[config.mk]
export PLATFORM = asap7
export DESIGN_NAME = clint_responder
export DESIGN_NICKNAME = d
export VERILOG_FILES = /design/src/rtl/clint_pkg.sv /design/src/rtl/clint_responder.sv
export SDC_FILE = /design/constraint.sdc
export NUM_CORES = 1
export LEC_CHECK = 0
export ABC_AREA = 0
export BUFFER_PORTS_ARGS = -buffer_cell BUFx2_ASAP7_75t_R
export CORE_ASPECT_RATIO = 1.75
export CORE_UTILIZATION = 45
export CORNER = BC
export DETAILED_ROUTE_END_ITERATION = 10
export PLACE_DENSITY = 0.7
export SYNTH_ARGS = -nofsm -noshare
export SYNTH_HDL_FRONTEND = slang
export SYNTH_SLANG_ARGS = --single-unit
[constraint.sdc]
# times in ps, capacitances in fF
create_clock -name clk -period 450 [get_ports clk]
set_clock_uncertainty 5 [all_clocks]
set_input_delay 45 -clock clk [delete_from_list [all_inputs] [get_ports clk]]
set_output_delay 45 -clock clk [all_outputs]
set_load 0.5 [all_outputs]
[src/rtl/clint_pkg.sv]
// Shared types and register offsets for the core-local interruptor.
package clint_pkg;

    typedef enum logic { ST_IDLE = 1'b0, ST_RESP = 1'b1 } clint_state_e;

    typedef struct packed {
        logic [63:0]  mtime;
        logic [63:0]  mtimecmp;
        logic         msip;
        clint_state_e state;
    } clint_reg_type;

    localparam logic [15:0] CLINT_MSIP        = 16'h0000;
    localparam logic [15:0] CLINT_MTIMECMP    = 16'h4000;
    localparam logic [15:0] CLINT_MTIMECMP_HI = 16'h4004;
    localparam logic [15:0] CLINT_MTIME       = 16'hBFF8;
    localparam logic [15:0] CLINT_MTIME_HI    = 16'hBFFC;

    function automatic logic [31:0] merge_bytes(input logic [31:0] old,
                                                input logic [31:0] wdata,
                                                input logic [3:0]  strb);
        merge_bytes = old;
        for (int i = 0; i < 4; i++)
            if (strb[i]) merge_bytes[i*8 +: 8] = wdata[i*8 +: 8];
    endfunction

endpackage

[src/rtl/clint_responder.sv]
// Core-local interruptor behind the core memory port: mtime/mtimecmp/msip with
// a two-state request/response handshake and registered interrupt outputs.
module clint_responder
    import clint_pkg::*;
#(
    parameter logic [31:0] BASE_ADDR = 32'h0200_0000,
    parameter int unsigned PRESCALE  = 1
) (
    input  logic        clk,
    input  logic        rst,
    input  logic        memory_valid,
    input  logic        memory_instr,
    input  logic [31:0] memory_addr,
    input  logic [31:0] memory_wdata,
    input  logic [3:0]  memory_wstrb,
    output logic [31:0] memory_rdata,
    output logic        memory_ready,
    output logic        timer_irpt,
    output logic        soft_irpt
);

    clint_reg_type r, rin;
    logic [31:0]   pcnt, pcnt_n;
    logic [31:0]   rdata_n, rval;
    logic          timer_n, soft_n;
    logic          tick, accept, hit, wr;
    logic [15:0]   off;
    logic          unused_addr;

    assign unused_addr = &{1'b0, memory_addr[1:0]};
    assign off         = {memory_addr[15:2], 2'b00};

    always_comb begin
        rin     = r;
        rdata_n = memory_rdata;
        rval    = '0;

        tick   = (pcnt == 32'(PRESCALE - 1));
        pcnt_n = tick ? '0 : pcnt + 32'd1;
        if (tick) rin.mtime = r.mtime + 64'd1;

        accept = (r.state == ST_IDLE) && memory_valid;
        // Fetches and out-of-window addresses behave as an empty hole.
        hit    = (memory_addr[31:16] == BASE_ADDR[31:16]) && !memory_instr;
        wr     = accept && hit && (memory_wstrb != 4'b0000);

        if (hit) begin
            case (off)
                CLINT_MSIP:        rval = {31'd0, r.msip};
                CLINT_MTIMECMP:    rval = r.mtimecmp[31:0];
                CLINT_MTIMECMP_HI: rval = r.mtimecmp[63:32];
                CLINT_MTIME:       rval = r.mtime[31:0];
                CLINT_MTIME_HI:    rval = r.mtime[63:32];
                default:           rval = '0;
            endcase
        end

        case (r.state)
            ST_IDLE: if (memory_valid) begin
                rdata_n   = rval;
                rin.state = ST_RESP;
            end
            ST_RESP: rin.state = ST_IDLE;
            default: rin.state = ST_IDLE;
        endcase

        // An mtime write replaces the whole 64-bit next value, dropping any tick.
        if (wr) begin
            case (off)
                CLINT_MSIP: if (memory_wstrb[0]) rin.msip = memory_wdata[0];
                CLINT_MTIMECMP:
                    rin.mtimecmp[31:0]  = merge_bytes(r.mtimecmp[31:0], memory_wdata, memory_wstrb);
                CLINT_MTIMECMP_HI:
                    rin.mtimecmp[63:32] = merge_bytes(r.mtimecmp[63:32], memory_wdata, memory_wstrb);
                CLINT_MTIME:
                    rin.mtime = {r.mtime[63:32], merge_bytes(r.mtime[31:0], memory_wdata, memory_wstrb)};
                CLINT_MTIME_HI:
                    rin.mtime = {merge_bytes(r.mtime[63:32], memory_wdata, memory_wstrb), r.mtime[31:0]};
                default: ;
            endcase
        end

        timer_n = (r.mtime >= r.mtimecmp);
        soft_n  = r.msip;
    end

    always_ff @(posedge clk or negedge rst) begin
        if (!rst) begin
            r.mtime      <= '0;
            r.mtimecmp   <= 64'hFFFF_FFFF_FFFF_FFFF;
            r.msip       <= 1'b0;
            r.state      <= ST_IDLE;
            pcnt         <= '0;
            memory_rdata <= '0;
            timer_irpt   <= 1'b0;
            soft_irpt    <= 1'b0;
        end else begin
            r            <= rin;
            pcnt         <= pcnt_n;
            memory_rdata <= rdata_n;
            timer_irpt   <= timer_n;
            soft_irpt    <= soft_n;
        end
    end

    assign memory_ready = (r.state == ST_RESP);

endmodule
[asap7_excerpts/config.mk]
# Excerpt of asap7/config.mk
# The design's config.mk overrides what is set with ?=.
export DONT_USE_CELLS          = *x1p*_ASAP7* *xp*_ASAP7*
export DONT_USE_CELLS          += SDF* ICG*
export IO_PLACER_H             ?= M4
export IO_PLACER_V             ?= M5
export MIN_ROUTING_LAYER       ?= M2
export MIN_CLK_ROUTING_LAYER   ?= M4
export MAX_ROUTING_LAYER       ?= M7
[asap7_excerpts/tech.lef]
# Excerpt of asap7/lef/asap7_tech_1x_201209.lef
LAYER M2
  TYPE ROUTING ;
  DIRECTION HORIZONTAL ;
  WIDTH 0.018 ;
  PITCH 0.045 0.036 ;
END M2
LAYER M3
  TYPE ROUTING ;
  DIRECTION VERTICAL ;
  PITCH 0.036 ;
  WIDTH 0.018 ;
END M3
LAYER M4
  TYPE ROUTING ;
  DIRECTION HORIZONTAL ;
  PITCH 0.048 ;
  WIDTH 0.024 ;
END M4
LAYER M5
  TYPE ROUTING ;
  DIRECTION VERTICAL ;
  PITCH 0.048 ;
  WIDTH 0.024 ;
END M5
LAYER M6
  TYPE ROUTING ;
  DIRECTION HORIZONTAL ;
  PITCH 0.064 ;
  WIDTH 0.032 ;
END M6
LAYER M7
  TYPE ROUTING ;
  DIRECTION VERTICAL ;
  PITCH 0.064 ;
  WIDTH 0.032 ;
  TYPE ROUTING ;
  DIRECTION VERTICAL ;
END M7
# Excerpt of asap7/lef/asap7sc7p5t_28_R_1x_220121a.lef
SITE asap7sc7p5t
  CLASS CORE ;
  SIZE 0.054 BY 0.270 ;
END asap7sc7p5t
[asap7_excerpts/setRC.tcl]
# Excerpt of asap7/setRC.tcl
# kohm/um and fF/um, for estimates until the routed wires are extracted.
set_layer_rc -layer M2 -resistance 4.62311E-02 -capacitance 1.84542E-01
set_layer_rc -layer M3 -resistance 3.63251E-02 -capacitance 1.53955E-01
set_layer_rc -layer M4 -resistance 2.03083E-02 -capacitance 1.89434E-01
set_layer_rc -layer M5 -resistance 1.93005E-02 -capacitance 1.71593E-01
set_layer_rc -layer M6 -resistance 1.18619E-02 -capacitance 1.76146E-01
set_layer_rc -layer M7 -resistance 1.25311E-02 -capacitance 1.47030E-01
set_wire_rc -signal -resistance 3.23151E-02 -capacitance 1.73323E-01
set_wire_rc -clock -resistance 5.13971E-02 -capacitance 1.44549E-01
[asap7_excerpts/cells.lib]
/* Excerpt of the cell library that the flow read, with its values unchanged. Cells: for some kinds
   of gate, the type with the most instances after synthesis of run 1. It also covers part of the
   worst setup path after layout of run 1. Delay tables are given for some arcs of that path. The
   other tables are samples, cut to their first index points. Units and nominal conditions, the same
   in each file, are given once. Other cells, attributes and tables are omitted. */
/* asap7/lib/NLDM/asap7sc7p5t_INVBUF_RVT_FF_nldm_220122.lib.gz */
library (asap7sc7p5t_INVBUF_RVT_FF_nldm_211120) {
  delay_model : table_lookup;
  capacitive_load_unit (1,ff);
  leakage_power_unit : "1pW";
  time_unit : "1ps";
  voltage_unit : "1V";
  nom_temperature : 0;
  nom_voltage : 0.77;
  operating_conditions (PVT_0P77V_0C) {
    process : 1;
    temperature : 0;
    voltage : 0.77;
  }
  cell (INVx1_ASAP7_75t_R) {
    area : 0.04374;
    leakage_power () {
      value : 32.6162;
    }
    pin (Y) {
      direction : output;
      function : "!A";
    }
    pin (A) {
      direction : input;
      capacitance : 0.683716;
      rise_capacitance : 0.683678;
      fall_capacitance : 0.683716;
    }
  }
}
/* asap7/lib/NLDM/asap7sc7p5t_OA_RVT_FF_nldm_211120.lib.gz */
library (asap7sc7p5t_OA_RVT_FF_nldm_211120) {
  power_lut_template (power_template_7x7_x1) {
    variable_1 : input_transition_time;
    variable_2 : total_output_net_capacitance;
  }
  cell (OA21x2_ASAP7_75t_R) {
    area : 0.10206;
    leakage_power () {
      value : 118.393;
    }
    pin (Y) {
      direction : output;
      function : "(A1 * B) + (A2 * B)";
      internal_power () {
        related_pin : "B";
        when : "(!A1 * A2)";
        rise_power (power_template_7x7_x1) {
          index_1 ("5, 10, 20");
          index_2 ("1.44, 2.88, 5.76");
          values ( \
            "0.2211, 0.231332, 0.242734", \
            "0.215092, 0.224645, 0.236653", \
            "0.210249, 0.217085, 0.221296" \
          );
        }
      }
    }
    pin (A1) {
      direction : input;
      capacitance : 0.618357;
      rise_capacitance : 0.61012;
      fall_capacitance : 0.618357;
    }
    pin (A2) {
      direction : input;
      capacitance : 0.64849;
      rise_capacitance : 0.64849;
      fall_capacitance : 0.648421;
    }
    pin (B) {
      direction : input;
      capacitance : 0.636321;
      rise_capacitance : 0.636321;
      fall_capacitance : 0.629252;
    }
  }
}
/* asap7/lib/NLDM/asap7sc7p5t_SIMPLE_RVT_FF_nldm_211120.lib.gz */
library (asap7sc7p5t_SIMPLE_RVT_FF_nldm_250407) {
  lu_table_template (delay_template_7x7) {
    variable_1 : input_net_transition;
    variable_2 : total_output_net_capacitance;
  }
  cell (OR3x1_ASAP7_75t_R) {
    area : 0.08748;
    pin (Y) {
      direction : output;
      function : "(A) + (B) + (C)";
      timing () {
        related_pin : "A";
        timing_sense : positive_unate;
        timing_type : combinational;
        cell_fall (delay_template_7x7) {
          index_1 ("5, 10, 20, 40, 80, 160, 320");
          index_2 ("0.72, 1.44, 2.88, 5.76, 11.52, 23.04, 46.08");
          values ( \
            "17.9991, 20.5635, 24.8166, 32.2026, 45.8747, 72.5993, 125.823", \
            "19.2306, 21.7854, 26.045, 33.4353, 47.1098, 73.841, 127.065", \
            "22.079, 24.6317, 28.8915, 36.2849, 49.9621, 76.7037, 129.928", \
            "26.5332, 29.1725, 33.542, 41.0852, 54.8386, 81.5859, 134.822", \
            "33.1559, 35.8486, 40.2492, 47.8224, 61.7935, 88.764, 142.04", \
            "43.2044, 46.103, 50.6897, 58.3465, 72.2511, 99.2284, 152.798", \
            "59.3552, 62.4705, 67.4788, 75.4555, 89.3861, 116.242, 169.615" \
          );
        }
      }
    }
    pin (A) {
      direction : input;
      capacitance : 0.653695;
      rise_capacitance : 0.653695;
      fall_capacitance : 0.652467;
    }
    pin (B) {
      direction : input;
      capacitance : 0.613187;
      rise_capacitance : 0.60146;
      fall_capacitance : 0.613187;
    }
    pin (C) {
      direction : input;
      capacitance : 0.646268;
      rise_capacitance : 0.633163;
      fall_capacitance : 0.646268;
    }
  }
}
/* asap7/lib/NLDM/asap7sc7p5t_SEQ_RVT_FF_nldm_220123.lib */
library (asap7sc7p5t_SEQ_RVT_FF_nldm_220123) {
  lu_table_template (delay_template_7x7) {
    variable_1 : input_net_transition;
    variable_2 : total_output_net_capacitance;
  }
  power_lut_template (passive_power_template_7x1) {
    variable_1 : input_transition_time;
  }
  cell (DFFASRHQNx1_ASAP7_75t_R) {
    area : 0.37908;
    leakage_power () {
      value : 190.671;
    }
    pin (QN) {
      direction : output;
      function : "IQN";
      timing () {
        related_pin : "CLK";
        timing_sense : non_unate;
        timing_type : rising_edge;
        cell_fall (delay_template_7x7) {
          index_1 ("5, 10, 20, 40, 80, 160, 320");
          index_2 ("0.72, 1.44, 2.88, 5.76, 11.52, 23.04, 46.08");
          values ( \
            "36.5224, 40.4407, 46.7566, 56.3899, 71.9257, 99.6584, 153.253", \
            "38.0546, 41.9779, 48.2945, 57.9249, 73.4601, 101.169, 154.744", \
            "40.8568, 44.7739, 51.0991, 60.73, 76.2625, 103.966, 157.508", \
            "45.0069, 48.9207, 55.2367, 64.8754, 80.4174, 108.155, 161.747", \
            "50.5199, 54.4289, 60.7485, 70.3828, 85.9414, 113.695, 167.257", \
            "57.7569, 61.6462, 67.9493, 77.5765, 93.1119, 120.851, 174.49", \
            "66.8251, 70.6945, 76.9778, 86.5942, 102.135, 129.85, 183.41" \
          );
        }
      }
    }
    pin (CLK) {
      direction : input;
      capacitance : 0.503152;
      rise_capacitance : 0.503152;
      fall_capacitance : 0.502958;
      internal_power () {
        when : "(!D * !RESETN * !SETN * !QN)";
        rise_power (passive_power_template_7x1) {
          index_1 ("5, 10");
          values ( \
            "0.3345, 0.32966" \
          );
        }
      }
    }
    pin (D) {
      direction : input;
      capacitance : 0.623429;
      rise_capacitance : 0.623429;
      fall_capacitance : 0.620511;
    }
    pin (RESETN) {
      direction : input;
      capacitance : 0.802909;
      rise_capacitance : 0.802909;
      fall_capacitance : 0.800303;
    }
    pin (SETN) {
      direction : input;
      capacitance : 1.16446;
      rise_capacitance : 1.16211;
      fall_capacitance : 1.16446;
    }
    ff (IQN,IQNN) {
      clear : "!SETN";
      clocked_on : "CLK";
      next_state : "!D";
      preset : "!RESETN";
    }
  }
}
---- Word level (Yosys, flattened, before mapping) ----
Cells that the tools add are included.
operators by class
  $add $sub $neg .......................... 2
  reductions and logical operators ........ 26
  mux-type cells .......................... 24
  bitwise gates (word level) .............. 1
  magnitude comparators ................... 1
  equality and inequality tests ........... 15
operators with widths
  operator                                                                  number
  32-bit one-hot mux with 5 select lines                                    1
  129-bit 2-to-1 mux                                                        1
  32-bit 2-to-1 mux                                                         4
  64-bit one-hot mux with 2 select lines                                    1
  8-bit 2-to-1 mux                                                          12
  64-bit by 1-bit adder with 64-bit output (second input constant)          1
  64-bit greater-or-equal comparator                                        1
  64-bit 2-to-1 mux                                                         1
  32-bit by 1-bit adder with 32-bit output (second input constant)          1
  32-bit zero test                                                          1
  14-bit by 13-bit equality test with 1-bit output (second input constant)  2
  14-bit equality test (second input constant)                              2
  3-bit AND reduction                                                       9
  3-bit != test (second input constant)                                     8
  2-bit AND reduction                                                       9
  16-bit by 10-bit equality test with 1-bit output (second input constant)  1
  16-bit zero test                                                          1
  1-bit logical AND                                                         4
  2-bit != test (second input constant)                                     2
  4-bit nonzero test                                                        1
  1-bit 2-to-1 mux                                                          3
  1-bit one-hot mux with 2 select lines                                     1
  1-bit zero test                                                           1
  1-bit inverter                                                            1
storage, ports and cells
  word-level logic and storage cells ...... 91
  register bits ........................... 196
  bits of input ports ..................... 72

---- Depth between registers and ports, before layout ----
Gate-level depths: netlist of run 1.
  depth in word-level cells ............... 6
  depth in mapped cells ................... 11
  depth with buffers taken out ............ 8

---- Worst setup path before layout of run 1 ----
Ideal clock, no wire load.
  kind .................................... register to register
  start ................................... reg pcnt[0]
  end ..................................... reg pcnt[31]
  path slack .............................. 85.0 ps
  arrival time ............................ 345.3 ps
  stages on the path, launching flop included .. 9
  cells stage by stage .................... DFFASRHQNx1 > OR5x1 > OR5x1 > OR3x1 > OR4x1 > OR5x1 > OR5x1 > OR4x1 > XOR2x2
on the way
  longest elaborated chain between the ends .. 2
  elaborated cells between the ends (all ways) .. 3
  those cells by class .................... 1 x add/sub; 1 x mux; 1 x reduce/logical
ends and longest elaborated chain
  what                                                                          line                                          text
  start: declaration                                                            clint_responder.sv:23                         logic [31:0] pcnt, pcnt_n;
  start signal: assignment                                                      clint_responder.sv:99                         pcnt <= pcnt_n;
  32-bit by 1-bit adder with 32-bit output or 32-bit zero test (tied branches)  clint_responder.sv:39, clint_responder.sv:38
  32-bit 2-to-1 mux (*)                                                         clint_responder.sv:39                         pcnt_n = tick ? '0 : pcnt + 32'd1;
  via pcnt_n[31]                                                                clint_responder.sv:23
The timed path passes the listed nets; every way through them passes the cells marked *.
A chain may end at the register's enable or synchronous reset.

---- Worst setup path after layout of run 1 ----
Ends and elaborated chain as after synthesis.

---- The excerpt's cells in the synthesized netlist of run 1 ----
cells by type
  library cell                   number  area (sq um)
  DFFASRHQNx1                    196     74.300
  INVx1                          144     6.299
  OA21x2                         112     11.431
  OR3x1                          75      6.561
  types not in the excerpt (32)  796     86.970
  all cells                      1323    185.560

---- Worst setup path after layout of run 1, arc by arc ----
Loads are pin plus wire capacitance. Wire resistance can move a delay away from a plain table lookup.
start of the path
  kind .................................... register to register
  launch clock arrival .................... 61.6 ps
arc by arc
  library cell  pins     transitions  input wire delay (ps)  input transition (ps)  fanout  load (fF)  arc delay (ps)  arrival at the output (ps)
  DFFASRHQNx1   CLK->QN  rise->fall   0.0                    14.5                   6       5.35       57.5            119.1
  OR5x1         E->Y     fall->fall   0.5                    40.4                   4       3.73       46.9            166.5
  OR5x1         E->Y     fall->fall   0.4                    28.0                   4       3.91       45.9            212.8
  OR3x1         A->Y     fall->fall   0.4                    29.1                   4       4.05       33.7            246.9
  OR4x1         D->Y     fall->fall   0.6                    26.2                   3       2.69       35.3            282.9
  OR5x1         D->Y     fall->fall   0.4                    20.9                   4       3.69       44.4            327.6
  OR5x1         E->Y     fall->fall   0.1                    27.8                   4       3.21       44.0            371.7
  OR4x1         D->Y     fall->fall   0.2                    25.0                   1       1.22       30.3            402.2
  XOR2x2        B->Y     fall->rise   0.1                    13.0                   1       0.68       24.9            427.2
end of the path
  arrival time ............................ 427.2 ps
  data required time ...................... 490.6 ps
  path slack .............................. 63.3 ps

==> results of run 1 <==
final timing paths:
kind	start	end	slack, ps
max in group asynchronous	rst	r[8]	311
worst min-delay path	memory_wdata[31]	r[65]	6
worst min register to register	memory_rdata[8]	memory_rdata[8]	33
worst max register to register	pcnt[0]	pcnt[31]	63
min in group asynchronous	rst	r[96]	9
worst max-delay path	pcnt[0]	pcnt[31]	63
critical path, delay by kind of cell, from the launching register on:
family,cells,cell delay (ps)
flip-flops,1,58
AND/OR/NAND/NOR,7,280
XOR/XNOR,1,25
synth_stat cells (all sizes together) (35+ instances only):
library cell  count
AND2             38
INV             144
NOR2             52
OR3              75
NAND2            64
XNOR2            38
DFFASRHQN       196
OA222            35
BUF              84
OR4              47
AO32             35
OR2              35
OA21            112
OAI22            38
AO21            102
power by group:
group          switching (mW)  leakage, nW  internal [mW]
logic                  0.0541         92.3         0.0195
registers            0.000191         21.3          0.417
clock network           0.307         6.76          0.382
layer usage:
layer / part of all wire [%] / wire (um) / vias up / global-route usage, %
M1: - / - / 5198 / -
M6: 0 / 0 / 0 / 0
M3: 56 / 2805 / 1145 / 27.69
M4: 10 / 518 / 135 / 2.365
M2: 30 / 1532 / 8282 / 24.12
M5: 3.5 / 178 / 0 / 3.422
M7: 0 / 0 / - / 0
cell families (layout without fill, tap and decap cells):
| kind of cell | Yosys count | after routing |
|---|---|---|
| AOI/OAI and AO/OA | 429 | 429 |
| xor gates and xnor gates | 63 | 63 |
| adders and majority gates | 13 | 13 |
| buffers and inverters | 228 | 331 |
| DFF | 196 | 196 |
| other | 1 | 196 |
| and+or+nand+nor | 393 | 393 |
layout make-up:
class | instances | share of cell area (%)
clock inverter | 13 | 1.026
sequential | 196 | 34.85
inverter | 144 | 2.954
timing repair buffer | 155 | 5.477
multi-input combinational | 898 | 46.33
clock buffer | 19 | 2.633
tap | 198 | 2.708
tie | 196 | 4.021
sequential cells by signal, summed over array words and instances (netlist names):
name	count
pcnt	32
r	128
memory_rdata	32
timer_irpt	1
soft_n	1
memory_ready	1
soft_irpt	1
timing repair:
action	in CTS	in global routing
endpoints found under the hold margin	75	0
setup buffers	0	0
hold buffers	39	0
per-stage QoR:
stage / instance area, um^2 / hold WS (ps) / setup WS [ps] / instances / utilization [%]
floorplan: 194.1 / 14.21 / 85.05 / 1518 / -
global placement: 202.6 / 33.37 / 71.71 / 1748 / 49.59
detailed placement: 202.6 / 33.41 / 69.44 / 1748 / 49.59
CTS: 213.2 / 0.02082 / 66.86 / 1819 / 52.20
global route: 213.2 / 2.183 / 59.12 / 1819 / 52.20
finish: 213.2 / 5.828 / 63.34 / 1819 / 52.20
==> qor.csv, run 1 <==
metric;value;unit
syn-mean-instance-area;0.1403;um^2
num_antenna_cells;0;
drt_first_pass_iters;6;
status;finished clean;
end_kind;flop;
io_pins;107;
grt_max_degree;67;
tns;0;ps
synth_xor_area_share;5.445;%
syn_to_final_growth;14.91;%
h-tree-depth;4;
clock_latency;66;ps
wl;5.034;mm
tightest_slew;149.6;ps
yosys_warnings;1;
synth_area;185.6;um^2
setup_viol;0;
maxCapViolCount;0;
synth_comb_area_leader;compound AO/OA/AOI/OAI gates;
path_cells;OR5x1 > OR5x1 > OR3x1 > OR4x1 > OR5x1 > OR5x1 > OR4x1 > XOR2x2;
slew_headroom;53.24;%
dpl.hpwl;3.773;mm
fin_crit;386.7;ps
gp_congestion;0.6371;
grt_pass1_wl;7.500;mm
die_w;17.35;um
clk_pin_slew_worst_paths;15;ps
drtIter0Drc;402;
synth_fa_ha_area_share;0.9193;%
drv_slew;0;
via_per_inst;8.114;
slowest_stage;DFFASRHQNx1;
power_leakage;120.4;nW
cts_resized;0;
yosysTopAreaCell;DFFASRHQNx1;
io_buffers;104;
synth-simple-area-share;19.88;%
wl_per_cell;2.767;um
min_path_cells;3;
critPathArrivalTime;427;ps
cts_max_path_buffers;2;
ant_nets;0;
initial_core_util;45.43;%
cp_slowest_stage_delay;58;ps
root_buffer;BUFx8;
cp_max_fo;6;
hold_viol_final;0;
synth_async_sr_flop_share;100.0;%
cts_buffers;17;
fin_total_pwr;1.179;mW
finish.net_count;1680;
startpoint_type;flop;
grt_pass1_vias;13180;
ys_top_cells_by_area;DFFASRHQNx1, OA21x2, AO21x1;
core-area;408.5;um^2
seq_area_frac_synth;40.04;%
final_cell_mix;DFFASRHQNx1, TIEHIx1, INVx1;
drc;0;
synth_cell_types;36;
netlist.area_leader.share;40.04;%
max_freq;2586;MHz
nFillCells;2138;
synth_compound_area_share;27.00;%
clock-sinks;196;
std_cell_rows;99;
cp.required;491;ps
track_usage;11.94;%
fin_crit_sh;85.92;%
ys_seq_elements;196;
die_y;28.86;um
multi_input_area;98.79;um^2
vias;14760;
holdCritPathClass;primary input to flop;
critical_path_class;flop to flop;
syn_inst;1323;
final_layout_size_suffix_gt1_share;31.59;%
r2r_cells;8;
irDropWorstVdd;4.051;mV
p_per_area;5530;nW/um^2
cp_common_cell;OR5x1;
rsz0062_at_grt;false;
die-area;500.8;um^2
grt-ovfl-total;0;
ff_latch_area;74.30;um^2
synth_ff_type;DFFASRHQNx1;
cts_tree;built;
(Power assumes the default switching activity.)
==> run 2: changes to the inputs <==
CORE_UTILIZATION = 30   (was 45)
CTS_CLUSTER_SIZE = 14   (was unset)
PLACE_DENSITY = 0.53   (was 0.7)
==> qor.csv, run 2 (synthesis gave the netlist of run 1 again) <==
metric;value;unit;change
status;finished clean;;
dr.max_layer_used;M5;;
holdCritPathClass;primary input to flop;;
m4_wirelength;376;um;-27%
root_buffer;BUFx8;;
cts_max_path_buffers;2;;unchanged
tightest_slew;148.3;ps;-1.304 ps
fin_util;35.03;%;-17 points
clock-sinks;196;;unchanged
fin_crit;388.6;ps;+1.892 ps
nFillCells;2999;;+40%
setup_viol;0;;unchanged
place_area;204.5;um^2;+0.94%
track_usage;9.212;%;-2.7 points
final_cell_mix;DFFASRHQNx1, TIEHIx1, INVx1;;
final_layout_size_suffix_gt1_share;31.63;%;+0.042 points
fin_crit_sh;86.35;%;+0.42 points
wl;5.609;mm;+11%
std_cell_rows;121;;+22%
wl_per_cell;3.009;um;+8.7%
grt_pass1_wl;8.160;mm;+8.8%
die_y;34.90;um;+21%
io_pins;107;;unchanged
cp_max_fo;6;;unchanged
die_w;20.80;um;+20%
p_per_area;5631;nW/um^2;+1.8%
maxCapViolCount;0;;unchanged
critPathArrivalTime;435;ps;+8 ps
fin_area;214.4;um^2;+0.56%
core-area;612.2;um^2;+50%
num_antenna_cells;0;;unchanged
drc;0;;unchanged
h-tree-depth;4;;unchanged
dpl.hpwl;4.233;mm;+12%
clock_latency;69;ps;+2 ps
cts_tree;built;;
finish.net_count;1681;;+0.060%
rsz0062_at_grt;false;;
drtIter0Drc;367;;-8.7%
max_freq;2574;MHz;-0.49%
initial_core_util;30.31;%;-15 points
hold_viol_final;0;;unchanged
drv_slew;0;;unchanged
via_per_inst;8.013;;-1.3%
syn_to_final_growth;15.55;%;
irDropWorstVdd;3.923;mV;-3.2%
end_kind;flop;;
startpoint_type;flop;;
ant_nets;0;;unchanged
slew_headroom;53.64;%;+0.41 points
grt_max_degree;57;;-15%
critical_path_class;flop to flop;;
gp_congestion;0.6070;;-4.7%
cts_buffers;17;;unchanged
grt_pass1_vias;13370;;+1.4%
grt-ovfl-total;0;;unchanged
vias;14940;;+1.2%
cp.required;496;ps;+6 ps
power_leakage;121.2;nW;+0.66%
regMostFlops;r;;
die-area;725.9;um^2;+45%
io_buffers;104;;unchanged
tns;0;ps;unchanged
clk_pin_slew_worst_paths;14;ps;about the same
largest_registers;r: 128 flops, memory_rdata: 32 flops, pcnt: 32 flops;;
largest_reg_flops;128;;unchanged
drt_first_pass_iters;4;;-2
wl_m3;3.175;mm;+13%
wl_m2;1.884;mm;+23%
run 2: per-stage QoR:
step | hold slack, ps | power [mW] | setup slack (ps) | instances
global placement | 33.51 | 0.4956 | 70.36 | 1799
detailed placement | 33.71 | 0.4961 | 67.23 | 1799
floorplan | 14.21 | 0.4525 | 85.05 | 1518
global route | 0.6497 | 1.241 | 52.02 | 1864
CTS | 1.019 | 1.217 | 61.60 | 1863
finish | 2.541 | 1.207 | 61.45 | 1864
run 2: where the power goes:
part	internal, mW	leakage [nW]	total [mW]	switching (mW)
Clock	0.420	7.10	0.715	0.295
Combinational	0.0195	92.8	0.0751	0.0556
Sequential	0.417	21.3	0.417	0.000169
run 2: critical path: stages, from the launching register on:
cell         delay, ps
DFFASRHQNx1         57
OR5x1               47
OR5x1               46
OR3x1               34
OR4x1               35
OR5x1               45
OR5x1               44
OR4x1               30
XOR2x2              25
run 2: worst paths after layout:
kind | from | depth (start not counted) | slack (ps) | endpoint
setup reg to reg | pcnt[0] | 8 | 61 | pcnt[31]
max in group asynchronous | rst | 4 | 285 | r[8]
hold / removal | memory_wdata[4] | 3 | 3 | r[6]
setup / recovery | pcnt[0] | 8 | 61 | pcnt[31]
hold reg to reg | memory_rdata[8] | 1 | 34 | memory_rdata[8]
min in group asynchronous | rst | 3 | 14 | memory_rdata[28]
run 2: repair_timing:
item / CTS / global route
hold endpoints to repair: 90 / 1
resized for setup: 0 / 0
setup buffers: 0 / 0
hold buffers: 32 / 1
run 2: cell type report:
cell class                 count  area, um^2  share of cell area [%]
sequential                   196       74.30                   34.65
multi-input combinational    898       98.79                   46.08
timing repair buffer         156       11.85                   5.528
tap                          242       7.057                   3.291
clock inverter                 9       1.166                  0.5440
clock buffer                  23       6.371                   2.972
tie                          196       8.573                   3.998
inverter                     144       6.299                   2.938
run 2: metal layers:
layer / vias to the layer above / GRT usage (%)
M7: - / 0
M6: 0 / 0
M5: 0 / 2.531
M4: 112 / 1.724
M3: 923 / 21.81
M2: 8701 / 18.11
M1: 5200 / -
==> run 3: changes to the inputs <==
BUFFER_PORTS_ARGS = -buffer_cell BUFx4_ASAP7_75t_R   (was -buffer_cell BUFx2_ASAP7_75t_R)
==> qor.csv, run 3 (synthesis gave the netlist of run 1 again) <==
metric;value;unit;change
drc;0;;unchanged
tns;0;ps;unchanged
grt-ovfl-total;0;;unchanged
critical_path_class;flop to flop;;
max_freq;2629;MHz;+2.2%
end_kind;flop;;
die-area;725.9;um^2;unchanged
holdCritPathClass;primary input to flop;;
p_per_area;5572;nW/um^2;-1.0%
status;finished, violations left;;
busiest_layer;M3;;
ant_nets;0;;unchanged
final_layout_size_suffix_gt1_share;31.50;%;-0.13 points
via_per_inst;7.979;;-0.42%
h-tree-depth;4;;unchanged
use_m2;18.53;%;+0.42 points
cts_buffers;17;;unchanged
grt_pass1_vias;13200;;-1.3%
root_buffer;BUFx8;;
cp_common_cell;OR5x1;;
cp_slowest_stage_delay;56;ps;about the same
path_cells;OR5x1 > OR5x1 > OR3x1 > OR4x1 > OR5x1 > OR5x1 > OR4x1 > XOR2x2;;
die_y;34.90;um;unchanged
cp.required;501;ps;+5 ps
regMostFlops;r;;
use_m3;21.24;%;-0.57 points
violations;max-slew violations;;
dpl.hpwl;4.263;mm;+0.71%
fin_crit;380.3;ps;-8.241 ps
wl;5.633;mm;+0.43%
slew_headroom;-2.154;%;-56 points
drv_slew;9;;+9
syn_to_final_growth;17.83;%;
cts_max_path_buffers;2;;unchanged
grt_max_degree;55;;-3.5%
vias;14850;;-0.58%
fin_total_pwr;1.218;mW;+0.90%
die_w;20.80;um;unchanged
slowest_stage;DFFASRHQNx1;;
setup_viol;0;;unchanged
place_area;207.5;um^2;+1.5%
clock-sinks;196;;unchanged
gp_congestion;0.6050;;-0.33%
core-area;612.2;um^2;unchanged
std_cell_rows;121;;unchanged
clock_latency;68;ps;about the same
largest_registers;r: 128 flops, memory_rdata: 32 flops, pcnt: 32 flops;;
clk_pin_slew_worst_paths;15;ps;about the same
rsz0062_at_grt;false;;
fin_area;218.6;um^2;+2.0%
finish.net_count;1678;;-0.18%
drtIter0Drc;418;;+14%
io_buffers;104;;unchanged
tightest_slew;326.9;ps;+178.6 ps
largest_reg_flops;128;;unchanged
wl_per_cell;3.027;um;+0.59%
use_m4;1.810;%;+0.086 points
grt_pass1_wl;8.224;mm;+0.78%
cts_resized;0;;unchanged
hold_viol_final;0;;unchanged
cp_max_fo;6;;unchanged
critPathArrivalTime;431;ps;-4 ps
fin_crit_sh;84.51;%;-1.8 points
num_antenna_cells;0;;unchanged
irDropWorstVdd;3.936;mV;+0.34%
drt_first_pass_iters;4;;unchanged
track_usage;9.255;%;+0.043 points
initial_core_util;30.31;%;unchanged
final_cell_mix;DFFASRHQNx1, TIEHIx1, INVx1;;
power_leakage;124.6;nW;+2.9%
cts_tree;built;;
startpoint_type;flop;;
maxCapViolCount;0;;unchanged
io_pins;107;;unchanged
## run 3: changes by cell type in the layout (fill, tap and decap cells not counted), moves of 3 or more
cell and change:
INVx4 +3, BUFx8 -3, INVx5 -6, BUFx4 +103
BUFx2 -107, CKINVDCx6p67 +5
## run 3: critical path: cells and delay by family, from the launching register on
| kind | cells | cell delay [ps] |
|---|---|---|
| flops | 1 | 56 |
| simple gates | 7 | 282 |
| xor+xnor | 1 | 25 |
## run 3: cell type report
type | instances | area, um^2
fill | 3044 | 393.5
multi-input combinational | 898 | 98.79
sequential | 196 | 74.30
timing repair buffer | 153 | 14.64
tie | 196 | 8.573
tap | 242 | 7.057
inverter | 144 | 6.299
clock buffer | 19 | 5.774
clock inverter | 13 | 3.208
## run 3: what timing repair did
action                                  4_1_cts  5_1_grt
hold buffers                                 30        0
endpoints found under the setup margin        0        0
endpoints found under the hold margin        66        0
setup buffers                                 0        0
## run 3: metal layers
layer / wire length (um) / vias up / part of all wire [%]
M1: - / 5194 / -
M2: 1892 / 8658 / 34
M3: 3122 / 881 / 55
M4: 390 / 116 / 6.9
M5: 228 / 0 / 4.0
M6: 0 / 0 / 0
M7: 0 / - / 0
## run 3: worst paths after layout
check,start,end,slack (ps),depth (start not counted)
worst max register to register,pcnt[0],pcnt[31],70,8
worst max-delay path,pcnt[0],pcnt[31],70,8
worst min-delay path,memory_wdata[30],r[32],7,3
min in group asynchronous,rst,memory_rdata[27],11,2
worst min register to register,memory_rdata[25],memory_rdata[25],34,1
max in group asynchronous,rst,r[9],248,3
## run 3: power by group
part | switching [mW] | leakage [nW] | internal, mW | total (mW)
Clock | 0.321 | 7.07 | 0.398 | 0.719
Combinational | 0.0554 | 96.3 | 0.0273 | 0.0828
Sequential | 0.000183 | 21.3 | 0.417 | 0.417
Total | 0.377 | 125 | 0.842 | 1.22
## run 3: metrics by stage
stage	util [%]	hold WS, ps	setup WS [ps]	cells
2_1_floorplan	-	14.21	85.05	1518
3_5_place_dp	33.89	33.67	67.63	1799
5_1_grt	35.72	4.468	59.13	1861
6_report	35.72	7.093	69.69	1861
3_3_place_gp	33.89	33.45	69.37	1799
4_1_cts	35.72	0.3632	66.41	1861
